**src/rtl/mem_port_arbiter_if.sv**
```systemverilog
// Request/response bus between the fetch, data and loader requesters, the arbiter,
// and the single-port SRAM macro.
interface mem_port_arbiter_if #(
    parameter int AW = 11,
    parameter int DW = 32
);
    logic [AW-1:0] i_addr;
    logic          i_oen;
    logic [DW-1:0] i_rdata;
    logic          i_ready;

    logic [AW-1:0] d_addr;
    logic          d_oen;
    logic          d_wen;
    logic [DW-1:0] d_wdata;
    logic [DW-1:0] d_rdata;
    logic          d_ready;

    logic          ld_req;
    logic          ld_we;
    logic [AW-1:0] ld_addr;
    logic [DW-1:0] ld_wdata;
    logic [DW-1:0] ld_rdata;
    logic          ld_ready;

    logic          m_cen;
    logic          m_wen;
    logic [AW-1:0] m_addr;
    logic [DW-1:0] m_wdata;
    logic [DW-1:0] m_rdata;

    // Arbiter side: takes requests and memory read data, drives responses and the macro.
    modport slave (
        input  i_addr, i_oen, d_addr, d_oen, d_wen, d_wdata,
        input  ld_req, ld_we, ld_addr, ld_wdata, m_rdata,
        output i_rdata, i_ready, d_rdata, d_ready, ld_rdata, ld_ready,
        output m_cen, m_wen, m_addr, m_wdata
    );

    // Requester/memory side: the mirror image of the arbiter view.
    modport master (
        output i_addr, i_oen, d_addr, d_oen, d_wen, d_wdata,
        output ld_req, ld_we, ld_addr, ld_wdata, m_rdata,
        input  i_rdata, i_ready, d_rdata, d_ready, ld_rdata, ld_ready,
        input  m_cen, m_wen, m_addr, m_wdata
    );
endinterface

```
**src/rtl/mem_port_arbiter.sv**
```systemverilog
// Three-way arbiter sharing one single-port SRAM between fetch, data and a boot loader,
// with a boot/run FSM, fetch-starvation guard and saturating conflict counter.
module mem_port_arbiter #(
    parameter int AW         = 11,
    parameter int DW         = 32,
    parameter int MAX_STREAK = 4
) (
    input  logic        clk,
    input  logic        rst_n,
    mem_port_arbiter_if.slave bus,
    input  logic        boot_done,
    output logic        stall,
    output logic [15:0] conflict_cnt
);
    typedef enum logic [0:0] {ST_BOOT, ST_RUN} state_t;
    typedef enum logic [1:0] {TAG_NONE, TAG_I, TAG_D, TAG_LD} tag_t;

    localparam logic [3:0] L_MAX = 4'(MAX_STREAK);

    state_t        r_state, w_state_next;
    tag_t          r_tag, w_grant;
    logic [3:0]    r_streak, w_streak_next;
    logic [AW-1:0] r_addr;
    logic [DW-1:0] r_wdata;
    logic [15:0]   r_conflict;

    logic          w_i_req, w_d_req, w_d_wr;
    logic          w_m_cen, w_m_wen;
    logic [AW-1:0] w_m_addr;
    logic [DW-1:0] w_m_wdata;

    assign w_i_req = ~bus.i_oen;
    assign w_d_req = ~bus.d_oen | ~bus.d_wen;
    assign w_d_wr  = ~bus.d_wen;

    always_comb begin
        w_state_next = r_state;
        if (r_state == ST_BOOT && boot_done)
            w_state_next = ST_RUN;
    end

    // Loader always wins; fetch overrides data only once data has won MAX_STREAK times in a row.
    always_comb begin
        w_grant = TAG_NONE;
        if (bus.ld_req)
            w_grant = TAG_LD;
        else if (r_state == ST_RUN) begin
            if (w_i_req && w_d_req && r_streak == L_MAX)
                w_grant = TAG_I;
            else if (w_d_req)
                w_grant = TAG_D;
            else if (w_i_req)
                w_grant = TAG_I;
        end
    end

    // Address and write data hold their last driven values while the macro is idle.
    always_comb begin
        w_m_cen   = 1'b1;
        w_m_wen   = 1'b1;
        w_m_addr  = r_addr;
        w_m_wdata = r_wdata;
        case (w_grant)
            TAG_LD: begin
                w_m_cen  = 1'b0;
                w_m_wen  = ~bus.ld_we;
                w_m_addr = bus.ld_addr;
                if (bus.ld_we)
                    w_m_wdata = bus.ld_wdata;
            end
            TAG_D: begin
                w_m_cen  = 1'b0;
                w_m_wen  = ~w_d_wr;
                w_m_addr = bus.d_addr;
                if (w_d_wr)
                    w_m_wdata = bus.d_wdata;
            end
            TAG_I: begin
                w_m_cen  = 1'b0;
                w_m_addr = bus.i_addr;
            end
            default: ;
        endcase
    end

    always_comb begin
        w_streak_next = r_streak;
        if (w_grant == TAG_I || !w_i_req)
            w_streak_next = 4'd0;
        else if (w_grant == TAG_D && r_streak < L_MAX)
            w_streak_next = r_streak + 4'd1;
    end

    always_ff @(posedge clk) begin
        if (!rst_n) begin
            r_state    <= ST_BOOT;
            r_tag      <= TAG_NONE;
            r_streak   <= 4'd0;
            r_addr     <= '0;
            r_wdata    <= '0;
            r_conflict <= 16'd0;
        end else begin
            r_state  <= w_state_next;
            r_tag    <= w_grant;
            r_streak <= w_streak_next;
            r_addr   <= w_m_addr;
            r_wdata  <= w_m_wdata;
            if (r_state == ST_RUN && w_i_req && w_d_req && r_conflict != 16'hFFFF)
                r_conflict <= r_conflict + 16'd1;
        end
    end

    assign bus.m_cen   = w_m_cen;
    assign bus.m_wen   = w_m_wen;
    assign bus.m_addr  = w_m_addr;
    assign bus.m_wdata = w_m_wdata;

    // Read data is steered to whichever port owned the macro on the previous cycle.
    assign bus.i_ready  = (r_tag == TAG_I);
    assign bus.d_ready  = (r_tag == TAG_D);
    assign bus.ld_ready = (r_tag == TAG_LD);
    assign bus.i_rdata  = bus.i_ready  ? bus.m_rdata : '0;
    assign bus.d_rdata  = bus.d_ready  ? bus.m_rdata : '0;
    assign bus.ld_rdata = bus.ld_ready ? bus.m_rdata : '0;

    assign stall        = (w_i_req && w_grant != TAG_I) || (w_d_req && w_grant != TAG_D);
    assign conflict_cnt = r_conflict;
endmodule

```
**src/flat_wrapper.sv**
```systemverilog
// flat-port wrapper written by rule: the top's interface ports become plain ports
module mem_port_arbiter_flat 
#(
    parameter int AW         = 11,
    parameter int DW         = 32,
    parameter int MAX_STREAK = 4
)
  (clk, rst_n, boot_done, stall, conflict_cnt, bus_i_addr, bus_i_oen, bus_d_addr, bus_d_oen, bus_d_wen, bus_d_wdata, bus_ld_req, bus_ld_we, bus_ld_addr, bus_ld_wdata, bus_m_rdata, bus_i_rdata, bus_i_ready, bus_d_rdata, bus_d_ready, bus_ld_rdata, bus_ld_ready, bus_m_cen, bus_m_wen, bus_m_addr, bus_m_wdata);
  mem_port_arbiter_if #(.AW(AW), .DW(DW)) bus_i ();
  input  logic clk;
  input  logic rst_n;
  input  logic boot_done;
  output logic stall;
  output logic [15:0] conflict_cnt;
  input wire logic [$bits(bus_i.i_addr)-1:0] bus_i_addr;
  input wire logic [$bits(bus_i.i_oen)-1:0] bus_i_oen;
  input wire logic [$bits(bus_i.d_addr)-1:0] bus_d_addr;
  input wire logic [$bits(bus_i.d_oen)-1:0] bus_d_oen;
  input wire logic [$bits(bus_i.d_wen)-1:0] bus_d_wen;
  input wire logic [$bits(bus_i.d_wdata)-1:0] bus_d_wdata;
  input wire logic [$bits(bus_i.ld_req)-1:0] bus_ld_req;
  input wire logic [$bits(bus_i.ld_we)-1:0] bus_ld_we;
  input wire logic [$bits(bus_i.ld_addr)-1:0] bus_ld_addr;
  input wire logic [$bits(bus_i.ld_wdata)-1:0] bus_ld_wdata;
  input wire logic [$bits(bus_i.m_rdata)-1:0] bus_m_rdata;
  output wire logic [$bits(bus_i.i_rdata)-1:0] bus_i_rdata;
  output wire logic [$bits(bus_i.i_ready)-1:0] bus_i_ready;
  output wire logic [$bits(bus_i.d_rdata)-1:0] bus_d_rdata;
  output wire logic [$bits(bus_i.d_ready)-1:0] bus_d_ready;
  output wire logic [$bits(bus_i.ld_rdata)-1:0] bus_ld_rdata;
  output wire logic [$bits(bus_i.ld_ready)-1:0] bus_ld_ready;
  output wire logic [$bits(bus_i.m_cen)-1:0] bus_m_cen;
  output wire logic [$bits(bus_i.m_wen)-1:0] bus_m_wen;
  output wire logic [$bits(bus_i.m_addr)-1:0] bus_m_addr;
  output wire logic [$bits(bus_i.m_wdata)-1:0] bus_m_wdata;
  assign bus_i.i_addr = bus_i_addr;
  assign bus_i.i_oen = bus_i_oen;
  assign bus_i.d_addr = bus_d_addr;
  assign bus_i.d_oen = bus_d_oen;
  assign bus_i.d_wen = bus_d_wen;
  assign bus_i.d_wdata = bus_d_wdata;
  assign bus_i.ld_req = bus_ld_req;
  assign bus_i.ld_we = bus_ld_we;
  assign bus_i.ld_addr = bus_ld_addr;
  assign bus_i.ld_wdata = bus_ld_wdata;
  assign bus_i.m_rdata = bus_m_rdata;
  assign bus_i_rdata = bus_i.i_rdata;
  assign bus_i_ready = bus_i.i_ready;
  assign bus_d_rdata = bus_i.d_rdata;
  assign bus_d_ready = bus_i.d_ready;
  assign bus_ld_rdata = bus_i.ld_rdata;
  assign bus_ld_ready = bus_i.ld_ready;
  assign bus_m_cen = bus_i.m_cen;
  assign bus_m_wen = bus_i.m_wen;
  assign bus_m_addr = bus_i.m_addr;
  assign bus_m_wdata = bus_i.m_wdata;
  mem_port_arbiter #(.AW(AW), .DW(DW), .MAX_STREAK(MAX_STREAK)) u_core (.clk(clk), .rst_n(rst_n), .bus(bus_i), .boot_done(boot_done), .stall(stall), .conflict_cnt(conflict_cnt));
endmodule
```
**config.mk**
```make
export PLATFORM = asap7
export DESIGN_NAME = mem_port_arbiter_flat
export DESIGN_NICKNAME = d
export VERILOG_FILES = /design/src/rtl/mem_port_arbiter_if.sv /design/src/rtl/mem_port_arbiter.sv /design/src/flat_wrapper.sv
export SDC_FILE = /design/constraint.sdc
export NUM_CORES = 1
export LEC_CHECK = 0
export BUFFER_PORTS_ARGS = -buffer_cell BUFx2_ASAP7_75t_R
export CAP_MARGIN = 40
export CELL_PAD_IN_SITES_DETAIL_PLACEMENT = 1
export CELL_PAD_IN_SITES_GLOBAL_PLACEMENT = 1
export CORE_MARGIN = 1.5
export CORE_UTILIZATION = 32
export CORNER = BC
export CTS_CLUSTER_DIAMETER = 40
export DETAILED_ROUTE_END_ITERATION = 10
export PLACE_DENSITY_LB_ADDON = 0.08
export SYNTH_ARGS = -nofsm -noshare
export SYNTH_HDL_FRONTEND = slang
export SYNTH_SLANG_ARGS = --single-unit
export TNS_END_PERCENT = 10
```
**constraint.sdc**
```tcl
# times in ps, capacitances in fF
create_clock -name clk -period 250 [get_ports clk]
set_clock_uncertainty 10 [all_clocks]
set_input_delay 50 -clock clk [delete_from_list [all_inputs] [get_ports clk]]
set_output_delay 50 -clock clk [all_outputs]
set_load 2 [all_outputs]
```
==> results_dict.tcl <==
set metrics [dict create \
    clk_path_buf_depth 2 \
    cp.required_ps 190 \
    clock_latency_ps 46 \
    crit_slowest_cell "DFFHQNx1" \
    wl_per_cell_um 2.49 \
    cap_viol_max_count 0 \
    crit_arrival_ps 225 \
    fillers 1421 \
    overflow 0 \
    grt_use_total_pct 9.49 \
    routed_wirelength_um 2320 \
    ys_top_cells_by_count "106 x AND3x1, 66 x DFFHQNx1, 58 x AND2x2" \
    ys.flop_type "DFFHQNx1" \
    powerDensity_nw_per_um2 11900 \
    endpoint_kind "primary output" \
    synthToLayoutAreaGrowth_pct 42.5 \
    final_util_pct 46.8 \
    via_count 6204 \
    period_share_pct 114 \
    tightest_slew_ps 66.0 \
    die_area_um2 284 \
    critical_path.cell_chain "BUFx3 > INVx1 > OR5x1 > BUFx6f > AO32x1 > OR3x1 > BUFx2" \
    rsz0062_at_grt "yes" \
    setup_violations 44 \
    synth_top_area_share_pct 31.4 \
    ys_top_cells_by_area "DFFHQNx1 31%, AND3x1 15%, AND2x2 8.3%" \
    final_cell_area_um2 87.3 \
    synth-seq-cells 66 \
    ys_warn_count 1 \
    io_pins 298 \
    drtIter0Drc 102 \
    drv_slew 0 \
    viasPerCell 6.65 \
    chipHeight_um 16.8 \
    dr_wl_m3_um 980 \
    yosys.cell_types.count 28 \
    htree_levels 3 \
    netlist_area_um2 61.3 \
    violations "setup timing" \
    cts_buffers 9 \
    rows 50 \
    synthArstFlopShare_pct 0 \
    grt_pass1_wl_um 3460 \
    numPortBuffers 297 \
    status "complete, but fails checks" \
    synth.most_common_cell "AND3x1" \
    clkSinkCount 66 \
    initial_core_util_pct 32.8 \
    peakVddDrop_uv 2580 \
    fmax_mhz 3510 \
    nets 966 \
    critPathLaunchType "flop" \
    leakage_uw 0.0602 \
    gp_congestion 0.555 \
    design.core.area_um2 187 \
    min_path_type "in2reg" \
    cts_tree "built" \
    clk_pin_slew_worst_paths_ps 16 \
    n_antenna_cell 0 \
    syn_nets 675 \
    crit_type "reg2out" \
    grt_max_degree 34 \
    root_buffer "BUFx4" \
    drive_gt1_share_pct 54.1 \
    grt_pass1_vias 6158 \
    wl_m4_um 276 \
    yosysSeqAreaShare_pct 31.4 \
    drt-m2-wl_um 919 \
    dieWidth_um 16.8 \
    drtAntennaViolNets 0 \
    hold_viol 0 \
    synth_cells 538 \
    dr.pass1.iters 4 \
    fin_crit_ps 285 \
    drc_errors 0 \
    power_uw 1040 \
    path_max_fanout 12 \
    synth.avg_cell_area_um2 0.114 \
    fin_ws_ps -34.7 \
    dpl.hpwl_um 1870 \
    place_area_um2 84.8 \
    max_slew_margin_pct 79.4 \
    yosys.area.top_type "DFFHQNx1" \
    slowest_delay_ps 41 \
]
[final cells by class]
| cell class | instances | area [um^2] | area share [%] |
|---|---|---|---|
| Multi-Input combinational cell | 391 | 36.9 | 42.3 |
| Timing Repair Buffer | 330 | 25.4 | 29.1 |
| Clock buffer | 13 | 1.30 | 1.49 |
| Tap cell | 100 | 2.92 | 3.34 |
| Clock inverter | 2 | 0.146 | 0.167 |
| Sequential cell | 66 | 19.2 | 22.0 |
| Inverter | 31 | 1.36 | 1.55 |
[power breakdown]
group          internal (uW)  switching [uW]
combinational            177             164
clock                    119             142
sequential               424            10.2
total                    720             316
[per-layer routing]
metal	global-route usage (%)	up-vias	share of wire, %
M7	0	-	0
M6	0	0	0
M5	3.69	2	6.2
M4	4.92	128	12
M3	17.5	410	42
M2	20.5	3212	40
M1	-	2452	-
[what timing repair did]
| item | CTS | global route |
|---|---|---|
| setup buffers | 5 | 0 |
| hold buffers | 0 | 0 |
| gates cloned | 2 | 0 |
| gates resized for setup | 25 | 5 |
| pin swaps | 5 | 3 |
| endpoints found under the setup margin | 44 | 67 |
[per-stage QoR]
step / setup slack (ps) / cells / hold slack, ps / TNS, ps
finish: -34.7 / 933 / 7.57 / -1396
global route: -45.4 / 933 / 4.30 / -1840
CTS: -38.6 / 933 / 6.28 / -1540
detailed placement: -9.34 / 911 / 32.3 / -136
global placement: -5.07 / 911 / 32.1 / -60.8
floorplan: 12.9 / 538 / 30.2 / 0
[state kept, by name, summed over array words and instances, names as in the netlist]
signal and flops:
u_core.r_wdata 32, u_core.r_streak 4, u_core.r_addr 11, u_core.r_state 1
u_core.conflict_cnt 16, u_core.r_tag 2
[cell families (layout without fill, tap and decap cells)]
family	count (synthesis)	count (layout)	share of synthesized area, %
compound gates	44	44	8.42
simple gates	341	341	50.2
xor+xnor	6	6	1.57
buf+inv	81	376	8.45
flops	66	66	31.4
[worst paths after layout]
path	slack (ps)	to	start	cells past startpoint
worst max-delay path	-35	bus_m_addr[6]	u_core.r_streak[1]	7
worst min-delay path	8	u_core.r_state	boot_done	2
worst max register to register	39	u_core.conflict_cnt[1]	u_core.conflict_cnt[3]	6
worst min register to register	33	u_core.conflict_cnt[15]	u_core.conflict_cnt[15]	1
[cell usage in the layout, fill, tap and decap left out, types with 3 or more instances in the layout]
cell / Yosys / routed
AND4x1: 42 / 41
BUFx3: 2 / 42
AO21x1: 7 / 7
BUFx6f: 2 / 10
OR2x2: 29 / 29
AO221x1: 4 / 4
BUFx4f: 0 / 3
OR3x1: 48 / 48
NOR2x1: 17 / 17
XNOR2x2: 6 / 6
NAND2x1: 32 / 31
OAI21x1: 10 / 10
BUFx2: 46 / 279
DFFHQNx1: 66 / 66
AND3x1: 106 / 106
INVx1: 31 / 31
AND2x2: 58 / 58
AO32x1: 12 / 12
BUFx4: 0 / 9
OA21x2: 4 / 4
OA211x2: 3 / 3
[critical path: cells and delay by family (launching register included)]
kind                   cells  cell delay (ps)
AOI/OAI and AO/OA          1               23
and+or+nand+nor            2               54
buffers and inverters      4               58
DFF                        1               41
Note: power is estimated with default switching activity, not from simulation.
